--- src/rtl/instruction_decode_stack.sv ---
// Instruction latch and field decoder feeding the control unit, plus the
// return-address stack driven by JAL (push) and StopBit (pop) at retirement.
module instruction_decode_stack #(
  parameter int PC_WIDTH    = 32,
  parameter int STACK_DEPTH = 8
) (
  input  logic                           clock,
  input  logic                           reset,
  input  logic                           en_instruction_fetch,
  input  logic [31:0]                    instruction_word,
  input  logic [PC_WIDTH-1:0]            pc_plus_one,
  input  logic                           instruction_done,
  output logic [1:0]                     InstructionType,
  output logic [4:0]                     FunctionCode,
  output logic                           StopBit,
  output logic [3:0]                     rs1,
  output logic [3:0]                     rd,
  output logic [3:0]                     rs2,
  output logic [31:0]                    immediate_ext,
  output logic                           decode_valid,
  output logic [PC_WIDTH-1:0]            return_address,
  output logic                           return_valid,
  output logic [$clog2(STACK_DEPTH):0]   stack_depth,
  output logic                           stack_overflow,
  output logic                           stack_underflow
);

  localparam int PTR_W = $clog2(STACK_DEPTH);
  localparam logic [PTR_W:0] DEPTH_FULL = (PTR_W+1)'(STACK_DEPTH);
  localparam logic [PTR_W:0] DEPTH_ONE  = (PTR_W+1)'(1);

  typedef enum logic [1:0] {
    TYPE_R = 2'b00,
    TYPE_I = 2'b01,
    TYPE_J = 2'b10,
    TYPE_S = 2'b11
  } instr_type_e;

  logic [31:0]         word_q;
  logic [PC_WIDTH-1:0] pc_q;
  logic [PC_WIDTH-1:0] stack_mem [STACK_DEPTH];
  logic [PTR_W:0]      depth_q;
  logic [PTR_W-1:0]    top_idx;
  logic [PTR_W-1:0]    push_idx;
  logic                retire;
  logic                do_push;
  logic                do_pop;
  logic                stack_empty;
  logic                stack_full;

  assign InstructionType = word_q[2:1];
  assign FunctionCode    = word_q[31:27];
  assign StopBit         = word_q[0];
  assign rs1             = word_q[26:23];
  assign rd              = word_q[22:19];
  assign rs2             = word_q[18:15];
  assign stack_depth     = depth_q;

  assign retire      = instruction_done & decode_valid;
  assign do_push     = retire & (instr_type_e'(word_q[2:1]) == TYPE_J) & (word_q[31:27] == 5'd1);
  assign do_pop      = retire & word_q[0];
  assign stack_empty = (depth_q == '0);
  assign stack_full  = (depth_q == DEPTH_FULL);
  assign push_idx    = depth_q[PTR_W-1:0];
  assign top_idx     = depth_q[PTR_W-1:0] + {PTR_W{1'b1}};

  always_comb begin
    immediate_ext = 32'd0;
    case (instr_type_e'(word_q[2:1]))
      TYPE_I:  immediate_ext = {{16{word_q[18]}}, word_q[18:3]};
      TYPE_J:  immediate_ext = {{8{word_q[26]}}, word_q[26:3]};
      TYPE_S:  immediate_ext = {27'd0, word_q[18:14]};
      default: immediate_ext = 32'd0;
    endcase
  end

  // Entry storage is not reset; only the pointer defines what is live.
  // A push that coincides with a pop on a non-empty stack overwrites the top.
  always_ff @(posedge clock) begin
    if (do_push) begin
      if (do_pop && !stack_empty) begin
        stack_mem[top_idx] <= pc_q;
      end else if (!stack_full) begin
        stack_mem[push_idx] <= pc_q;
      end
    end
  end

  always_ff @(posedge clock or posedge reset) begin
    if (reset) begin
      word_q          <= '0;
      pc_q            <= '0;
      decode_valid    <= 1'b0;
      depth_q         <= '0;
      return_address  <= '0;
      return_valid    <= 1'b0;
      stack_overflow  <= 1'b0;
      stack_underflow <= 1'b0;
    end else begin
      return_valid <= 1'b0;
      if (en_instruction_fetch) begin
        word_q       <= instruction_word;
        pc_q         <= pc_plus_one;
        decode_valid <= 1'b1;
      end
      // Retire always acts on the previously latched word, even on a fetch edge.
      if (do_pop) begin
        return_valid <= 1'b1;
        if (stack_empty) begin
          return_address  <= '0;
          stack_underflow <= 1'b1;
          if (do_push) begin
            depth_q <= DEPTH_ONE;
          end
        end else begin
          return_address <= stack_mem[top_idx];
          if (!do_push) begin
            depth_q <= depth_q - DEPTH_ONE;
          end
        end
      end else if (do_push) begin
        if (stack_full) begin
          stack_overflow <= 1'b1;
        end else begin
          depth_q <= depth_q + DEPTH_ONE;
        end
      end
    end
  end

endmodule

--- config.mk ---
export PLATFORM = asap7
export DESIGN_NAME = instruction_decode_stack
export DESIGN_NICKNAME = d
export VERILOG_FILES = /design/src/rtl/instruction_decode_stack.sv
export SDC_FILE = /design/constraint.sdc
export NUM_CORES = 1
export LEC_CHECK = 0
export BUFFER_PORTS_ARGS = -buffer_cell BUFx4_ASAP7_75t_R
export CAP_MARGIN = 25
export CORE_ASPECT_RATIO = 1.75
export CORE_MARGIN = 1.5
export CORE_UTILIZATION = 65
export CORNER = BC
export CTS_CLUSTER_SIZE = 24
export DETAILED_ROUTE_END_ITERATION = 10
export PLACE_DENSITY = 0.87
export SYNTH_ARGS = -nofsm -noshare
export SYNTH_HDL_FRONTEND = slang
export SYNTH_SLANG_ARGS = --single-unit
export TNS_END_PERCENT = 1
--- constraint.sdc ---
# times in ps, capacitances in fF
create_clock -name clock -period 480 [get_ports clock]
set_clock_uncertainty 5 [all_clocks]
set_input_delay 48 -clock clock [delete_from_list [all_inputs] [get_ports clock]]
set_output_delay 48 -clock clock [all_outputs]
set_load 1 [all_outputs]
--- asap7_excerpts/config.mk ---
# Some lines of asap7/config.mk
# The design's config.mk overrides what is set with ?=.
export DONT_USE_CELLS          = *x1p*_ASAP7* *xp*_ASAP7*
export DONT_USE_CELLS          += SDF* ICG*
export IO_PLACER_H             ?= M4
export IO_PLACER_V             ?= M5
export MIN_ROUTING_LAYER       ?= M2
export MIN_CLK_ROUTING_LAYER   ?= M4
export MAX_ROUTING_LAYER       ?= M7
--- asap7_excerpts/tech.lef ---
# Some lines of asap7/lef/asap7_tech_1x_201209.lef
LAYER M2
  TYPE ROUTING ;
  DIRECTION HORIZONTAL ;
  WIDTH 0.018 ;
  PITCH 0.045 0.036 ;
END M2
LAYER M3
  TYPE ROUTING ;
  DIRECTION VERTICAL ;
  PITCH 0.036 ;
  WIDTH 0.018 ;
END M3
LAYER M4
  TYPE ROUTING ;
  DIRECTION HORIZONTAL ;
  PITCH 0.048 ;
  WIDTH 0.024 ;
END M4
LAYER M5
  TYPE ROUTING ;
  DIRECTION VERTICAL ;
  PITCH 0.048 ;
  WIDTH 0.024 ;
END M5
LAYER M6
  TYPE ROUTING ;
  DIRECTION HORIZONTAL ;
  PITCH 0.064 ;
  WIDTH 0.032 ;
END M6
LAYER M7
  TYPE ROUTING ;
  DIRECTION VERTICAL ;
  PITCH 0.064 ;
  WIDTH 0.032 ;
  TYPE ROUTING ;
  DIRECTION VERTICAL ;
END M7
# Some lines of asap7/lef/asap7sc7p5t_28_R_1x_220121a.lef
SITE asap7sc7p5t
  CLASS CORE ;
  SIZE 0.054 BY 0.270 ;
END asap7sc7p5t
--- asap7_excerpts/setRC.tcl ---
# Some lines of asap7/setRC.tcl
# Resistance in kohm and capacitance in fF, per um of wire. Final timing uses extracted values instead.
set_layer_rc -layer M2 -resistance 4.62311E-02 -capacitance 1.84542E-01
set_layer_rc -layer M3 -resistance 3.63251E-02 -capacitance 1.53955E-01
set_layer_rc -layer M4 -resistance 2.03083E-02 -capacitance 1.89434E-01
set_layer_rc -layer M5 -resistance 1.93005E-02 -capacitance 1.71593E-01
set_layer_rc -layer M6 -resistance 1.18619E-02 -capacitance 1.76146E-01
set_layer_rc -layer M7 -resistance 1.25311E-02 -capacitance 1.47030E-01
set_wire_rc -signal -resistance 3.23151E-02 -capacitance 1.73323E-01
set_wire_rc -clock -resistance 5.13971E-02 -capacitance 1.44549E-01
--- asap7_excerpts/cells.lib ---
/* Excerpt of the cell library that the flow read, with its values unchanged. It holds, for a
   selection of cell families, the type with the most instances after synthesis of run 1. Some cells
   of the worst setup path after synthesis of run 1 are included. Delay tables are given for some
   arcs of that path. Of an arc's conditions, only those that set its delay on the path are kept.
   All files have the units and conditions of the first. Other cells, attributes and tables are
   omitted. */
/* asap7/lib/NLDM/asap7sc7p5t_AO_RVT_FF_nldm_211120.lib.gz */
library (asap7sc7p5t_AO_RVT_FF_nldm_211120) {
  delay_model : table_lookup;
  capacitive_load_unit (1,ff);
  leakage_power_unit : "1pW";
  time_unit : "1ps";
  voltage_unit : "1V";
  nom_temperature : 0;
  nom_voltage : 0.77;
  operating_conditions (PVT_0P77V_0C) {
    process : 1;
    temperature : 0;
    voltage : 0.77;
  }
  lu_table_template (delay_template_7x7_x1) {
    variable_1 : input_net_transition;
    variable_2 : total_output_net_capacitance;
  }
  cell (AOI21x1_ASAP7_75t_R) {
    area : 0.11664;
    leakage_power () {
      value : 80.7926;
    }
    pin (Y) {
      direction : output;
      function : "(!A1 * !B) + (!A2 * !B)";
      timing () {
        related_pin : "B";
        timing_sense : negative_unate;
        timing_type : combinational;
        when : "(A1 * !A2)";
        cell_rise (delay_template_7x7_x1) {
          index_1 ("5, 10, 20, 40, 80, 160, 320");
          index_2 ("0.36, 0.72, 1.44, 2.88, 5.76, 11.52, 23.04");
          values ( \
            "6.58224, 7.57425, 9.47029, 13.229, 20.5693, 35.1955, 64.3612", \
            "8.05003, 9.04459, 10.9626, 14.6989, 22.0752, 36.696, 65.8836", \
            "10.1169, 11.4443, 13.8547, 17.8818, 25.2913, 39.8242, 68.9943", \
            "12.9424, 14.6526, 17.8209, 23.0963, 31.6689, 46.3363, 75.462", \
            "16.785, 19.029, 23.0274, 29.9133, 41.2563, 59.0409, 88.1461", \
            "22.3696, 25.2988, 30.3598, 39.3327, 54.1722, 77.5126, 113.554", \
            "30.5717, 34.2711, 40.972, 52.4448, 71.599, 102.22, 149.492" \
          );
        }
      }
    }
    pin (A1) {
      direction : input;
      capacitance : 1.23979;
      rise_capacitance : 1.22328;
      fall_capacitance : 1.23979;
    }
    pin (A2) {
      direction : input;
      capacitance : 1.08977;
      rise_capacitance : 1.08884;
      fall_capacitance : 1.08977;
    }
    pin (B) {
      direction : input;
      capacitance : 1.24162;
      rise_capacitance : 1.24162;
      fall_capacitance : 1.23913;
    }
  }
}
/* asap7/lib/NLDM/asap7sc7p5t_INVBUF_RVT_FF_nldm_220122.lib.gz */
library (asap7sc7p5t_INVBUF_RVT_FF_nldm_211120) {
  lu_table_template (delay_template_7x7_x1) {
    variable_1 : input_net_transition;
    variable_2 : total_output_net_capacitance;
  }
  cell (BUFx2_ASAP7_75t_R) {
    area : 0.0729;
    leakage_power () {
      value : 86.9786;
    }
    pin (Y) {
      direction : output;
      function : "A";
    }
    pin (A) {
      direction : input;
      capacitance : 0.577042;
      rise_capacitance : 0.577042;
      fall_capacitance : 0.576706;
    }
  }
  cell (BUFx6f_ASAP7_75t_R) {
    area : 0.1458;
    pin (Y) {
      direction : output;
      function : "A";
      timing () {
        related_pin : "A";
        timing_sense : positive_unate;
        timing_type : combinational;
        cell_fall (delay_template_7x7_x1) {
          index_1 ("5, 10, 20, 40, 80, 160, 320");
          index_2 ("2.88, 5.76, 11.52, 23.04, 46.08, 92.16, 184.32");
          values ( \
            "11.6621, 13.293, 16.0337, 20.8956, 30.1405, 48.369, 84.7359", \
            "13.3651, 14.9841, 17.745, 22.5971, 31.841, 50.0699, 86.4332", \
            "16.4406, 18.0847, 20.795, 25.6444, 34.9128, 53.1437, 89.5148", \
            "20.8547, 22.59, 25.426, 30.38, 39.6808, 57.9089, 94.2168", \
            "27.0463, 28.9333, 31.9833, 37.1106, 46.4456, 64.7215, 101.006", \
            "35.7222, 37.8226, 41.1084, 46.4533, 55.8543, 74.0139, 110.301", \
            "48.2373, 50.5824, 54.2681, 60.1279, 69.7688, 87.9994, 124.265" \
          );
        }
      }
    }
    pin (A) {
      direction : input;
      capacitance : 1.33316;
      rise_capacitance : 1.33316;
      fall_capacitance : 1.32962;
    }
  }
}
/* asap7/lib/NLDM/asap7sc7p5t_OA_RVT_FF_nldm_211120.lib.gz */
library (asap7sc7p5t_OA_RVT_FF_nldm_211120) {
  cell (OA21x2_ASAP7_75t_R) {
    area : 0.10206;
    leakage_power () {
      value : 118.393;
    }
    pin (Y) {
      direction : output;
      function : "(A1 * B) + (A2 * B)";
    }
    pin (A1) {
      direction : input;
      capacitance : 0.618357;
      rise_capacitance : 0.61012;
      fall_capacitance : 0.618357;
    }
    pin (A2) {
      direction : input;
      capacitance : 0.64849;
      rise_capacitance : 0.64849;
      fall_capacitance : 0.648421;
    }
    pin (B) {
      direction : input;
      capacitance : 0.636321;
      rise_capacitance : 0.636321;
      fall_capacitance : 0.629252;
    }
  }
}
/* asap7/lib/NLDM/asap7sc7p5t_SEQ_RVT_FF_nldm_220123.lib */
library (asap7sc7p5t_SEQ_RVT_FF_nldm_220123) {
  cell (DFFHQNx1_ASAP7_75t_R) {
    area : 0.2916;
    leakage_power () {
      value : 150.698;
    }
    pin (QN) {
      direction : output;
      function : "IQN";
    }
    pin (CLK) {
      direction : input;
      capacitance : 0.52201;
      rise_capacitance : 0.517449;
      fall_capacitance : 0.52201;
    }
    pin (D) {
      direction : input;
      capacitance : 0.62135;
      rise_capacitance : 0.62135;
      fall_capacitance : 0.619256;
    }
    ff (IQN,IQNN) {
      clocked_on : "CLK";
      next_state : "!D";
    }
  }
}
== Word level (Yosys, flattened, before mapping) ==
Memory sizes are Yosys's and may differ from the RTL's.
Index checks and enable logic that the tools add are counted.
Storage, ports and cells
  register bits after elaboration: 104
  latch bits: 0
  bits in writable memories: 256
  bits in read-only memories: 0
  input bits: 68
  output and inout bits: 92
  word-level logic and storage cells: 52
  memories: 1
Cells by class
  add/subtract/negate cells: 3
  multipliers: 0
  divide/modulo/power cells: 0
  magnitude comparators: 0
  equal/unequal tests: 8
  shift operators: 0
  multiplexer cells: 19
  bitwise operators: 5
  reduce and logical (&&, ||, !) cells: 8
Memories
  stack_mem: words 8, width 32, rd ports 1, clocked after memory_dff 0, write ports 1, line 41  | logic [PC_WIDTH-1:0] stack_mem [STACK_DEPTH];
Operator list (count)
  32-bit case mux with 3 select lines: 1
  32-bit 2-to-1 mux: 2
  32-bit OR reduction: 1
  4-bit 2-to-1 mux: 6
  1-bit 2-to-1 mux: 9
  5-bit by 1-bit equality test with 1-bit output, second input constant: 1
  4-bit by 1-bit adder with 4-bit output, second input constant: 1
  1-bit AND: 4
  2-bit equality test, second input constant: 2
  4-bit equality test, second input constant: 1
  4-bit logical NOT: 1
  2-bit != test, second input constant: 2
  4-bit AND reduction: 1
  4-bit by 1-bit subtractor with 4-bit output, second input constant: 1
  3-bit adder, second input constant: 1
  3-bit 2-to-1 mux: 1
  3-bit by 2-bit != test with 1-bit output, second input constant: 1
  3-bit AND reduction: 1
  2-bit by 1-bit equality test with 1-bit output, second input constant: 1
  2-bit AND reduction: 1
  2-bit nonzero test: 1
  1-bit logical AND: 1
  1-bit logical NOT: 1
  1-bit inverter: 1

== Longest topological paths before layout ==
Gate-level depths: netlist of run 1.
  depth after elaboration: 8
  depth in mapped cells: 10
  depth with buffers taken out: 7

== Worst setup path before layout of run 1 ==
OpenSTA, ideal clock, no wires.
  path kind: flip-flop to flip-flop
  start: reg depth_q[2] (netlist: stack_depth[2])
  end: mem stack_mem[5][10]
  setup time: 14.9 ps
  arrival time: 225.4 ps
  required time: 460.1 ps
  slack: 234.7 ps
  stages on the path, launching flop included: 10
  path buffers: 3
  clock period less this slack: 245.3 ps
  path through: DFFASRHQNx1 -> AND3x2 -> BUFx6f -> AND2x4 -> OA211x2 -> OR4x2 -> BUFx12f -> BUFx12f -> OA21x2 -> AOI21x1
On the way
  longest elaborated chain between the ends: 8
Ends and longest elaborated chain
  start, declared: line 42  | logic [PTR_W:0] depth_q;
  start signal, assigned: line 118  | depth_q <= depth_q - DEPTH_ONE;
  start signal, assigned: line 125  | depth_q <= depth_q + DEPTH_ONE;
  4-bit logical NOT: line 62  | assign stack_empty = (depth_q == '0);
  1-bit logical NOT: line 81  | if (do_pop && !stack_empty) begin
  1-bit logical AND: line 81
  1-bit 2-to-1 mux: line 81
  1-bit 2-to-1 mux: line 80  | if (do_push) begin
  1-bit 2-to-1 mux (implied by the code): line 84  | stack_mem[push_idx] <= pc_q;
  32-bit OR reduction (no line)
  3-bit 2-to-1 mux (no line) / 1-bit 2-to-1 mux (equally long branches)
  end, declared: line 41
Several ways; a longest one is shown, not always the timed one.

== Final worst setup path of run 1 ==
  start: reg depth_q[0] (netlist: stack_depth[0])
  end: mem stack_mem[5][2]
The elaborated chain is that of the path after synthesis.

== Use of the excerpt's cells after synthesis of run 1 ==
Instances and area
  DFFHQNx1: count 256, total area 74.650 um2
  OA21x2: count 228, total area 23.270 um2
  AOI21x1: count 223, total area 26.011 um2
  BUFx2: count 149, total area 10.862 um2
  BUFx6f: count 4, total area 0.583 um2
  types not in the excerpt (36): count 912, total area 115.663 um2
  all cells: count 1772, total area 251.038 um2

== Worst setup path after synthesis of run 1, arc by arc ==
OpenSTA, ideal clock, no wires.
Launch
  path kind: flip-flop to flip-flop
  clock arrival at the launching flip-flop: 0.0 ps
Arcs
  DFFASRHQNx1: pins CLK -> QN, transitions rise -> fall, input transition 0.0 ps, fanout 6, output load 4.76 fF, cell delay 51.5 ps, arrival at the output 51.5 ps
  AND3x2: pins C -> Y, transitions fall -> fall, input transition 35.7 ps, fanout 1, output load 1.33 fF, cell delay 21.6 ps, arrival at the output 73.1 ps
  BUFx6f: pins A -> Y, transitions fall -> fall, input transition 7.2 ps, fanout 10, output load 6.34 fF, cell delay 14.3 ps, arrival at the output 87.4 ps
  AND2x4: pins B -> Y, transitions fall -> fall, input transition 8.8 ps, fanout 6, output load 4.14 fF, cell delay 15.6 ps, arrival at the output 103.0 ps
  OA211x2: pins A2 -> Y, transitions fall -> fall, input transition 8.7 ps, fanout 2, output load 1.18 fF, cell delay 22.7 ps, arrival at the output 125.8 ps
  OR4x2: pins C -> Y, transitions fall -> fall, input transition 10.6 ps, fanout 3, output load 4.80 fF, cell delay 38.9 ps, arrival at the output 164.7 ps
  BUFx12f: pins A -> Y, transitions fall -> fall, input transition 20.9 ps, fanout 10, output load 18.18 fF, cell delay 20.5 ps, arrival at the output 185.2 ps
  BUFx12f: pins A -> Y, transitions fall -> fall, input transition 12.9 ps, fanout 10, output load 6.48 fF, cell delay 15.0 ps, arrival at the output 200.2 ps
  OA21x2: pins A2 -> Y, transitions fall -> fall, input transition 7.0 ps, fanout 1, output load 1.24 fF, cell delay 17.1 ps, arrival at the output 217.3 ps
  AOI21x1: pins B -> Y, transitions fall -> rise, input transition 7.7 ps, fanout 1, output load 0.62 fF, cell delay 8.1 ps, arrival at the output 225.4 ps
At the end point
  arrival time: 225.4 ps
  required time: 460.1 ps
  slack: 234.7 ps

==> results of run 1 <==
[area by class of cell]
cell class                      count  share of cell area (%)
Tap cell                          190                   2.023
Multi-Input combinational cell   1062                   41.14
Inverter                          131                   2.161
Tie cell                          104                   1.661
Sequential cell                   360                   41.65
Timing Repair Buffer              261                   8.949
Clock buffer                       32                   2.412
[registers in the layout (all words and copies together), names as in the netlist]
name and flops:
decode_valid 1, word_q 32, return_valid 1, stack_depth 4, return_address 32, pc_q 32
stack_overflow 1, stack_mem 256, stack_underflow 1
[per-stage QoR]
step | power (mW) | cell area [µm²] | hold slack [ps] | utilization (%) | worst slack (ps)
floorplan | 2.685 | 255.5 | 29.49 | - | 234.7
global placement | 2.891 | 262.6 | 30.30 | 69.19 | 109.8
finish | 3.655 | 273.9 | 3.404 | 72.16 | 84.45
CTS | 3.626 | 273.9 | 1.745 | 72.16 | 109.2
global route | 3.726 | 273.9 | 1.167 | 72.16 | 88.37
detailed placement | 2.903 | 262.6 | 30.75 | 69.19 | 105.9
[kinds of logic after synthesis]
group	count (synthesis)
compound gates	677
simple gates	383
flops	360
buf+inv	349
xor+xnor	2
other cells	1
[metal layers]
layer  vias up  part of all wire [%]
M2        9643                    29
M4         137                    13
M7           -                     0
M5           0                   2.9
M6           0                     0
M3        1333                    55
M1        6341                     -
[how the worst min path moves through the flow]
stage                                     startpoint                         end  slack [ps]  depth (start not counted)
after global placement    stack_mem[3][31]$_DFFE_PP_  stack_mem[3][31]$_DFFE_PP_          30                          1
final                                pc_plus_one[22]        pc_q[22]$_DFFE_PP0P_           3                          3
after global routing            instruction_word[21]      word_q[21]$_DFFE_PP0P_           1                          3
after detailed placement   stack_mem[3][3]$_DFFE_PP_   stack_mem[3][3]$_DFFE_PP_          31                          1
after floorplan           stack_mem[3][31]$_DFFE_PP_  stack_mem[3][31]$_DFFE_PP_          29                          1
after CTS                            pc_plus_one[22]        pc_q[22]$_DFFE_PP0P_           2                          3
[power by group through the flow]
stage | sequential (mW) | clock, mW | combinational [mW]
2_1_floorplan | 1.31 | 0 | 1.37
3_3_place_gp | 1.37 | 0 | 1.52
3_5_place_dp | 1.37 | 0 | 1.53
4_1_cts | 1.34 | 0.743 | 1.55
5_1_grt | 1.34 | 0.769 | 1.62
6_report | 1.33 | 0.746 | 1.57
[worst max-delay path: cells and delay by family (launching register included)]
| family | cells | cell delay [ps] |
|---|---|---|
| AND/OR/NAND/NOR | 2 | 74 |
| flip-flops | 1 | 81 |
| buffers and inverters | 1 | 50 |
| AO/OA/AOI/OAI | 3 | 111 |
[cell usage in the layout, fill, tap and decap left out, types with 9 or more instances in the layout]
master       instances
AND3x1              37
AO222x2             23
TIEHIx1            104
BUFx2               77
AND2x2              43
OAI21x1             56
BUFx4              159
DFFHQNx1           256
AO21x1              60
OR2x2               38
OA22x2               9
NAND2x1            109
BUFx16f             16
OA21x2             228
OAI22x1             10
INVx1              121
OR5x1                9
OA211x2             46
AOI21x1            223
BUFx3               33
OR3x1               41
OA222x2             15
AND4x1              71
NOR2x1              18
DFFASRHQNx1        104
[what timing repair did]
item / CTS / global route
endpoints found under the setup margin: 0 / 0
hold buffers: 64 / 0
endpoints found under the hold margin: 64 / 0
==> metrics.txt, run 1 <==
slowest cell on the critical path=DFFASRHQNx1; Post-synth top cells=DFFHQNx1, OA21x2, AOI21x1; CTS tree=built; gr usage total=12.81%; ANT cells=0; drt first pass iters=4; crit start category=flip-flop; Setup Fix Bufs, Post-CTS=0; clk slew on worst S/H paths=18 ps; wirelength, routed=5642 µm; routed length on M2=1651 µm; die width=17.86 µm; post-synth top area cell=DFFHQNx1; cell area after synthesis=251.0 µm²; flop2flop setup slack=84 ps; NetSw=1.368 mW; NumNets Final=2,006; number of vias per cell=8.156; largest net degree at the start of global routing=94; reg2reg start=stack_depth[0]$_DFFE_PP0P_; busiest grt layer=M3; CP Data Arrival Time=443 ps; hpwl dp=3569 µm; max-capacitance violation count=0; Top FF cell, synth=DFFHQNx1; Sinks on Clock Net=360; reg2reg path depth=6; register area share after synthesis=45.44%; Power Dens Cells=13,340 mW/mm²; port buffer count=159; 1st-iter DRT viols=349; count of different cell masters after synthesis=41; Rel. slew slack=12.35%; setup violators final=0; Synth top area share=29.74%; post-synthesis xor/xnor area fraction=0.1278%; M4 routed WL=726 µm; crit path launch=stack_depth[0]$_DFFE_PP0P_; Max Root-Sink Buffers=3; RSZ-0062 raised after global routing=no; Finished Layout Cells=2,140; Worst EP required=527 ps; adder-cell area share of the yosys netlist=0%; Starting Density=66.15%; largest family of logic cells by synthesized area=compound AO/OA/AOI/OAI gates; CP Capture Type=flip-flop; H-tree levels=1; simple-gate share of the synthesized area=14.11%; M3 Use GR=30.14%; drt drc=0; Leak=171.5 nW; Mean Syn Cell Area=0.1417 µm²; first-pass GRT wire length=8715 µm; Hold Fails Final Rpt=0; crit path cell chain=NAND2x1 -> NOR2x1 -> AO221x2 -> BUFx3 -> OA21x2 -> AOI21x1; M4 Use GR=3.166%; Slew @ Worst Pin=280.5 ps; Max stage delay on crit path=81 ps; Period Utilization, post-route=82.41%; max-slew violation count=0; status=finished, final reports clean; Clk Latency, worst-skew pair=67 ps; vias in the first global route=16,550; TritonCTS Buffers=18; Critical Path End=stack_mem[5][2]$_DFFE_PP_; Async S/R FF share, synth=28.89%; DR WL M3=3101 µm; synth-to-layout area growth=9.095%; Antenna Nets Post-Route=0; fill count=1,777; layout cell share with drive strength beyond 1=36.67%; top post-synthesis cells by area=DFFHQNx1, DFFASRHQNx1, AOI21x1; die height=29.00 µm; Mapped Cells=1,772; fin crit period=395.6 ps; RR Endpoint=stack_mem[5][2]$_DFFE_PP_; post-CTS resize count=0; Hold Crit Class=in2reg; power share of the sequential group=36.5%; Core Region=379.5 µm²; compound-cell area share of the yosys netlist=30.64%; CTS Root Cell=BUFx8; routability cong.=0.5623; M2 usage=25.83%; Max Fclk=2528 MHz; cell-internal power=2.286 mW; DIE AREA=517.7 µm²; Syn. warnings=1; dpl cells=2,044; Top-Level Pins=160; switching share of power=37.44%; Reg area=114.1 µm²; Critical Path Fanout Max=79; peak supply drop=6.409 mV; Gate power share=43.1%; row count=95; most common cell in the netlist=DFFHQNx1; flops & latches, synth=360; area occupied by multi-input gates=112.7 µm²; Setup CP Type=reg2reg; vias=17,450; remaining global-route overflow=0; TNS Setup=0 ps; DR WL/cell=2.636 µm; clock share of power=20.4%
Note: power is estimated with default switching activity, not from simulation.
==> run 2: changes to the inputs <==
--- a/config.mk
+++ b/config.mk
@@ -5,15 +5,16 @@
 export SDC_FILE = /design/constraint.sdc
 export NUM_CORES = 1
 export LEC_CHECK = 0
+export ABC_AREA = 1
 export BUFFER_PORTS_ARGS = -buffer_cell BUFx4_ASAP7_75t_R
 export CAP_MARGIN = 25
 export CORE_ASPECT_RATIO = 1.75
 export CORE_MARGIN = 1.5
-export CORE_UTILIZATION = 65
+export CORE_UTILIZATION = 61
 export CORNER = BC
 export CTS_CLUSTER_SIZE = 24
 export DETAILED_ROUTE_END_ITERATION = 10
-export PLACE_DENSITY = 0.87
+export PLACE_DENSITY = 0.82
 export SYNTH_ARGS = -nofsm -noshare
 export SYNTH_HDL_FRONTEND = slang
 export SYNTH_SLANG_ARGS = --single-unit
==> constraint.sdc (replaced) <==
# times in ps, capacitances in fF
create_clock -name clock -period 370 [get_ports clock]
set_clock_uncertainty 5 [all_clocks]
set_input_delay 37 -clock clock [delete_from_list [all_inputs] [get_ports clock]]
set_output_delay 37 -clock clock [all_outputs]
set_load 1 [all_outputs]
==> run 2 against run 1 <==
Against the previous run: area after synthesis increased by 18%; clock power increased by 31%; flip-flop and latch count unchanged; synthesized cell count increased by 24%; final cell count increased by 28%; sequential power increased by 35%; critical path type unchanged; routed wire length increased by 20%; cell area increased by 21%; register-to-register slack got worse by 65 ps; clock-buffer cell count unchanged.
==> metrics.txt, run 2 <==
drt drc=0 (unchanged); fill count=2,265 (was 1,777); count of different cell masters after synthesis=32 (was 41); Rel. slew slack=32.43% (was 12.35%); Max stage delay on crit path=50 ps (was 81 ps); Hold Fails Final Rpt=0 (unchanged); clk slew on worst S/H paths=15 ps (was 18 ps); routed length on M2=2064 µm (was 1651 µm); Top FF cell, synth=DFFHQNx1 (unchanged); Max Root-Sink Buffers=3 (unchanged); Sinks on Clock Net=360 (unchanged); setup violators final=0 (unchanged); TNS Setup=0 ps (unchanged); Synth top area share=25.25% (was 29.74%); CP Data Arrival Time=404 ps (was 443 ps); Leak=190.7 nW (was 171.5 nW); vias=20,310 (was 17,450); Starting Density=61.74% (was 66.15%); slowest cell on the critical path=DFFASRHQNx1 (unchanged); ANT cells=0 (unchanged); fin crit period=350.9 ps (was 395.6 ps); crit path cell chain=BUFx3 -> NAND3x1 -> NAND2x1 -> NAND2x2 -> OAI21x1 -> OAI21x1 -> NAND2x2 -> BUFx24 -> OAI21x1 -> NAND2x1 (was NAND2x1 -> NOR2x1 -> AO221x2 -> BUFx3 -> OA21x2 -> AOI21x1); Clk Latency, worst-skew pair=68 ps (was 67 ps); Reg area=114.1 µm² (unchanged); max-slew violation count=0 (unchanged); Antenna Nets Post-Route=0 (unchanged); hpwl dp=4287 µm (was 3569 µm); RSZ-0062 raised after global routing=no (unchanged); DR WL/cell=2.467 µm (was 2.636 µm); peak supply drop=11.38 mV (was 6.409 mV); number of vias per cell=7.430 (was 8.156); total power=5.745 mW (was 3.655 mW); TritonCTS Buffers=18 (unchanged); Hold Crit Class=in2reg (unchanged); Area after DPL=315.2 µm² (was 262.6 µm²); H-tree levels=1 (unchanged); die height=32.12 µm (was 29.00 µm); register area share after synthesis=38.58% (was 45.44%); CTS tree=built (unchanged); synth-to-layout area growth=12.46% (was 9.095%); most common cell in the netlist=INVx1 (was DFFHQNx1); vias in the first global route=19,160 (was 16,550); Power Dens Cells=17,280 mW/mm² (was 13,340 mW/mm²); Setup CP Type=reg2reg (unchanged); status=finished, final reports clean (unchanged); Mean Syn Cell Area=0.1343 µm² (was 0.1417 µm²); gr usage total=12.59% (was 12.81%); Post-synth top cells=INVx1, NAND2x1, OAI21x1 (was DFFHQNx1, OA21x2, AOI21x1); row count=107 (was 95); Slew @ Worst Pin=216.2 ps (was 280.5 ps); M4 routed WL=848 µm (was 726 µm); utilization after layout=69.43% (was 72.16%); layout cell share with drive strength beyond 1=19.88% (was 36.67%); die width=19.64 µm (was 17.86 µm); top post-synthesis cells by area=DFFHQNx1, NAND3x1, DFFASRHQNx1 (was DFFHQNx1, DFFASRHQNx1, AOI21x1); pre-CTS worst setup slack=38.09 ps (was 105.9 ps); routability cong.=0.5696 (was 0.5623); drt first pass iters=6 (was 4); Finished Layout Cells=2,734 (was 2,140); Async S/R FF share, synth=28.89% (unchanged); cell area after synthesis=295.7 µm² (was 251.0 µm²); largest net degree at the start of global routing=83 (was 94); final setup margin=19.05 ps (was 84.45 ps); most common library cell in the layout ignoring fill and taps=INVx1 (was DFFHQNx1); port buffer count=159 (unchanged); Worst EP required=423 ps (was 527 ps); remaining global-route overflow=0 (unchanged); Hold WS=2.876 ps (was 3.404 ps); Top-Level Pins=160 (unchanged); post-CTS resize count=0 (unchanged); 1st-iter DRT viols=333 (was 349); first-pass GRT wire length=10,340 µm (was 8715 µm); post-synth top area cell=DFFHQNx1 (unchanged); Critical Path Fanout Max=34 (was 79); Largest register FFs=256 (unchanged); flops & latches, synth=360 (unchanged); crit start category=flip-flop (unchanged); CTS Root Cell=BUFx8 (unchanged); Finished Cell Area=332.5 µm² (was 273.9 µm²); Period Utilization, post-route=94.85% (was 82.41%); Max Fclk=2849 MHz (was 2528 MHz); Most flops, register=stack_mem (unchanged); Mapped Cells=2,202 (was 1,772); Worst path top cell family by delay=simple AND/OR/NAND/NOR gates (was compound AO/OA/AOI/OAI gates); Buf+Inv Stages, Crit Path=2 (was 1); dpl cells=2,555 (was 2,044); CP Capture Type=flip-flop (unchanged); Syn. warnings=1 (unchanged); most frequent cells in the layout=INVx1, NAND2x1, OAI21x1 (was DFFHQNx1, OA21x2, AOI21x1); max-capacitance violation count=0 (unchanged); Core Region=478.9 µm² (was 379.5 µm²); area occupied by multi-input gates=149.4 µm² (was 112.7 µm²); DIE AREA=631.0 µm² (was 517.7 µm²); DR WL M3=3682 µm (was 3101 µm); wirelength, routed=6745 µm (was 5642 µm); Worst path most repeated cell=OAI21x1; NumNets Final=2,576 (was 2,006)
==> run 2: changes by cell type in the layout (fill, tap and decap cells not counted), sizes merged, moves of 117 or more <==
cell / before / now
AOI21: 223 / 7
BUF: 293 / 410
INV: 131 / 368
NAND2: 110 / 290
NAND3: 3 / 264
OA21: 228 / 36
OAI21: 56 / 272
==> run 2: cell type report <==
type	instances	area share, %
multi-input combinational	1278	44.92
timing repair buffer	378	10.68
inverter	368	4.867
tap	214	1.877
tie	104	1.368
sequential	360	34.31
clock buffer	32	1.986
==> run 2: timing repair <==
action | CTS | global route
hold buffers | 129 | 18
setup buffers | 0 | 0
endpoints found under the hold margin | 80 | 21
==> run 2: routing by layer <==
layer	part of all wire (%)	GRT usage (%)	vias up
M2	31	26.25	11230
M3	55	28.63	1376
M1	-	-	7593
M5	2.2	2.220	2
M4	13	3.456	116
M6	0	0	0
M7	0	0	-
==> run 2: worst paths after layout <==
| check | startpoint | to | slack [ps] | cells after the start |
|---|---|---|---|---|
| max | stack_depth[0]$_DFFE_PP0P_ | stack_mem[7][3]$_DFFE_PP_ | 19 | 10 |
| max reg2reg | stack_depth[0]$_DFFE_PP0P_ | stack_mem[7][3]$_DFFE_PP_ | 19 | 10 |
| max in group asynchronous | reset | pc_q[12]$_DFFE_PP0P_ | 262 | 5 |
| min in group asynchronous | reset | pc_q[4]$_DFFE_PP0P_ | 10 | 4 |
| min reg2reg | return_address[24]$_DFFE_PP0P_ | return_address[24]$_DFFE_PP0P_ | 36 | 1 |
| min | pc_plus_one[9] | pc_q[9]$_DFFE_PP0P_ | 3 | 4 |
==> run 2: worst register-to-register path: stages, from the launching register on <==
cell and delay (ps):
DFFASRHQNx1 50, BUFx3 34, NAND3x1 24, NAND2x1 25
NAND2x2 18, OAI21x1 15, OAI21x1 28, NAND2x2 44
BUFx24 40, OAI21x1 45, NAND2x1 14
==> run 2: report_power, final <==
group          total, mW  internal [mW]  leakage, nW  switching [mW]
Combinational       2.98          0.916          131            2.06
Clock              0.978          0.477         6.24           0.501
Sequential          1.79           1.69         53.9           0.106
==> run 2: cell families (layout without fill, tap and decap cells) <==
| family | Yosys count | after routing | synth area share (%) |
|---|---|---|---|
| xor+xnor | 2 | 2 | 0.1085 |
| other cells | 1 | 104 | 0.01479 |
| simple gates | 703 | 703 | 27.50 |
| compound gates | 573 | 573 | 22.65 |
| buf+inv | 563 | 778 | 11.14 |
| flops | 360 | 360 | 38.58 |
==> run 3: changes to the inputs <==
--- a/config.mk
+++ b/config.mk
@@ -5,12 +5,11 @@
 export SDC_FILE = /design/constraint.sdc
 export NUM_CORES = 1
 export LEC_CHECK = 0
-export ABC_AREA = 1
 export BUFFER_PORTS_ARGS = -buffer_cell BUFx4_ASAP7_75t_R
 export CAP_MARGIN = 25
 export CORE_ASPECT_RATIO = 1.75
 export CORE_MARGIN = 1.5
-export CORE_UTILIZATION = 61
+export CORE_UTILIZATION = 60
 export CORNER = BC
 export CTS_CLUSTER_SIZE = 24
 export DETAILED_ROUTE_END_ITERATION = 10
==> run 3 against run 2 <==
Against the previous run: the flow now finishes with violations (negative setup slack); routed wire length decreased by 13%; sequential power decreased by 3%; die area decreased by 12%.
==> metrics.txt, run 3 (synthesis gave the netlist of run 1 again) <==
Top-Level Pins=160 (unchanged); routability cong.=0.5715 (was 0.5696); H-tree levels=1 (unchanged); vias in the first global route=16,760 (was 19,160); Power Dens Cells=17,090 mW/mm² (was 17,280 mW/mm²); die height=30.06 µm (was 32.12 µm); clk slew on worst S/H paths=16 ps (was 15 ps); Hold WS=5.639 ps (was 2.876 ps); port buffer count=159 (unchanged); gr usage total=12.46% (was 12.59%); status=finished with violations (was finished, final reports clean); CTS tree=built (unchanged); Max Fclk=2672 MHz (was 2849 MHz); fin crit period=374.2 ps (was 350.9 ps); NetSw=1.797 mW (was 2.666 mW); Most flops, register=stack_mem (unchanged); switching share of power=37.47% (was 46.40%); synth-to-layout area growth=11.81% (was 12.46%); drt first pass iters=5 (was 6); crit start category=flip-flop (unchanged); ANT cells=0 (unchanged); most common library cell in the layout ignoring fill and taps=DFFHQNx1 (was INVx1); TNS Setup=-4.231 ps (was 0 ps); NumNets Final=2,089 (was 2,576); largest net degree at the start of global routing=96 (was 83); die width=18.46 µm (was 19.64 µm); utilization after layout=67.99% (was 69.43%); DR WL/cell=2.634 µm (was 2.467 µm); peak supply drop=7.451 mV (was 11.38 mV); number of vias per cell=8.047 (was 7.430); CTS Root Cell=BUFx8 (unchanged); Worst EP required=415 ps (was 423 ps); max-slew violation count=0 (unchanged); Hold Fails Final Rpt=0 (unchanged); Setup CP Type=reg2reg (unchanged); setup violators final=1 (was 0); CP Data Arrival Time=419 ps (was 404 ps); Finished Layout Cells=2,230 (was 2,734); failing checks=negative setup slack; total power=4.796 mW (was 5.745 mW); cell-internal power=2.999 mW (was 3.079 mW); Period Utilization, post-route=101.1% (was 94.85%); power share of the sequential group=36.2% (was 31.2%); Starting Density=60.81% (was 61.74%); Sinks on Clock Net=360 (unchanged); Critical Path Fanout Max=75 (was 34); clock share of power=20.2% (was 17.0%); most frequent cells in the layout=DFFHQNx1, OA21x2, AOI21x1 (was INVx1, NAND2x1, OAI21x1); wirelength, routed=5874 µm (was 6745 µm); 1st-iter DRT viols=345 (was 333); drt drc=0 (unchanged); Leak=176.5 nW (was 190.7 nW); layout cell share with drive strength beyond 1=39.22% (was 19.88%); Hold Crit Class=in2reg (unchanged); remaining global-route overflow=0 (unchanged); fill count=2,001 (was 2,265); final setup margin=-4.231 ps (was 19.05 ps); Core Region=412.8 µm² (was 478.9 µm²); dpl cells=2,070 (was 2,555); RSZ-0062 raised after global routing=no (unchanged); Max Root-Sink Buffers=3 (unchanged); Antenna Nets Post-Route=0 (unchanged); row count=99 (was 107); Rel. slew slack=39.66% (was 32.43%); Slew @ Worst Pin=193.1 ps (was 216.2 ps); CP Capture Type=flip-flop (unchanged); Gate power share=43.7% (was 51.8%); TritonCTS Buffers=18 (unchanged); vias=17,940 (was 20,310); max-capacitance violation count=0 (unchanged); DIE AREA=554.9 µm² (was 631.0 µm²); Clk Latency, worst-skew pair=68 ps (about the same); Largest register FFs=256 (unchanged); first-pass GRT wire length=9013 µm (was 10,340 µm); hpwl dp=3779 µm (was 4287 µm)
## run 3: changes by cell type in the layout (fill, tap and decap cells not counted), sizes merged, moves of 40 or more
cell | previous run | this run
NAND3 | 264 | 3
NOR2 | 126 | 20
OA21 | 36 | 228
NAND2 | 290 | 110
AO21 | 103 | 60
AOI22 | 52 | 1
AND4 | 0 | 71
AOI21 | 7 | 223
INV | 368 | 131
OAI21 | 272 | 56
AO22 | 40 | 0
OR3 | 0 | 42
## run 3: worst paths after layout
kind	startpoint	cells after the start	end	slack (ps)
setup / recovery	stack_depth[1]$_DFFE_PP0P_	7	return_address[8]$_DFFE_PP0P_	-4
hold / removal	instruction_word[11]	4	word_q[11]$_DFFE_PP0P_	6
setup reg to reg	stack_depth[1]$_DFFE_PP0P_	7	return_address[8]$_DFFE_PP0P_	-4
hold reg to reg	stack_mem[0][17]$_DFFE_PP_	1	stack_mem[0][17]$_DFFE_PP_	31
max in group asynchronous	reset	4	return_address[8]$_DFFE_PP0P_	250
min in group asynchronous	reset	3	word_q[30]$_DFFE_PP0P_	9
## run 3: layout make-up
| class | instances | area (µm²) | area share, % |
|---|---|---|---|
| clock buffer | 31 | 6.532 | 2.327 |
| inverter | 131 | 5.919 | 2.109 |
| multi-input combinational | 1062 | 112.7 | 40.14 |
| sequential | 360 | 114.1 | 40.64 |
| tap | 198 | 5.774 | 2.057 |
| tie | 104 | 4.549 | 1.621 |
| timing repair buffer | 344 | 31.17 | 11.11 |
## run 3: timing repair
| action | CTS | global route |
|---|---|---|
| hold endpoints to repair | 77 | 0 |
| setup buffers | 0 | 0 |
| endpoints found under the setup margin | 0 | 0 |
| resized for setup | 0 | 0 |
| hold buffers | 129 | 0 |
## run 3: metrics by stage
stage          setup WS, ps  area [µm²]
2_1_floorplan         124.7       255.5
3_3_place_gp          46.12       264.8
3_5_place_dp          41.35       264.8
4_1_cts               30.22       280.7
5_1_grt               9.130       280.7
6_report             -4.231       280.7
## run 3: layer usage
metal | wire [µm] | track usage [%] | vias up
M1 | - | - | 6506
M2 | 1791 | 25.61 | 9904
M3 | 3119 | 28.13 | 1320
M4 | 731 | 3.370 | 212
M5 | 230 | 3.189 | 2
M6 | 2 | 0 | 0
M7 | 0 | 0 | -
## run 3: critical path, cell delays in order (launching register included)
cell and delay (ps):
DFFASRHQNx1 76, BUFx6f 31, BUFx6f 37, AND2x2 41
AO21x1 18, OA222x2 22, OR5x1 34, OAI21x1 7
## run 3: power groups by stage
stage | Sequential, mW | Combinational (mW) | Clock [mW]
final | 1.73 | 2.09 | 0.967
after detailed placement | 1.78 | 2.03 | 0
after global placement | 1.78 | 2.02 | 0
after CTS | 1.73 | 2.07 | 0.962
after floorplan | 1.70 | 1.78 | 0
after global routing | 1.74 | 2.16 | 1.00
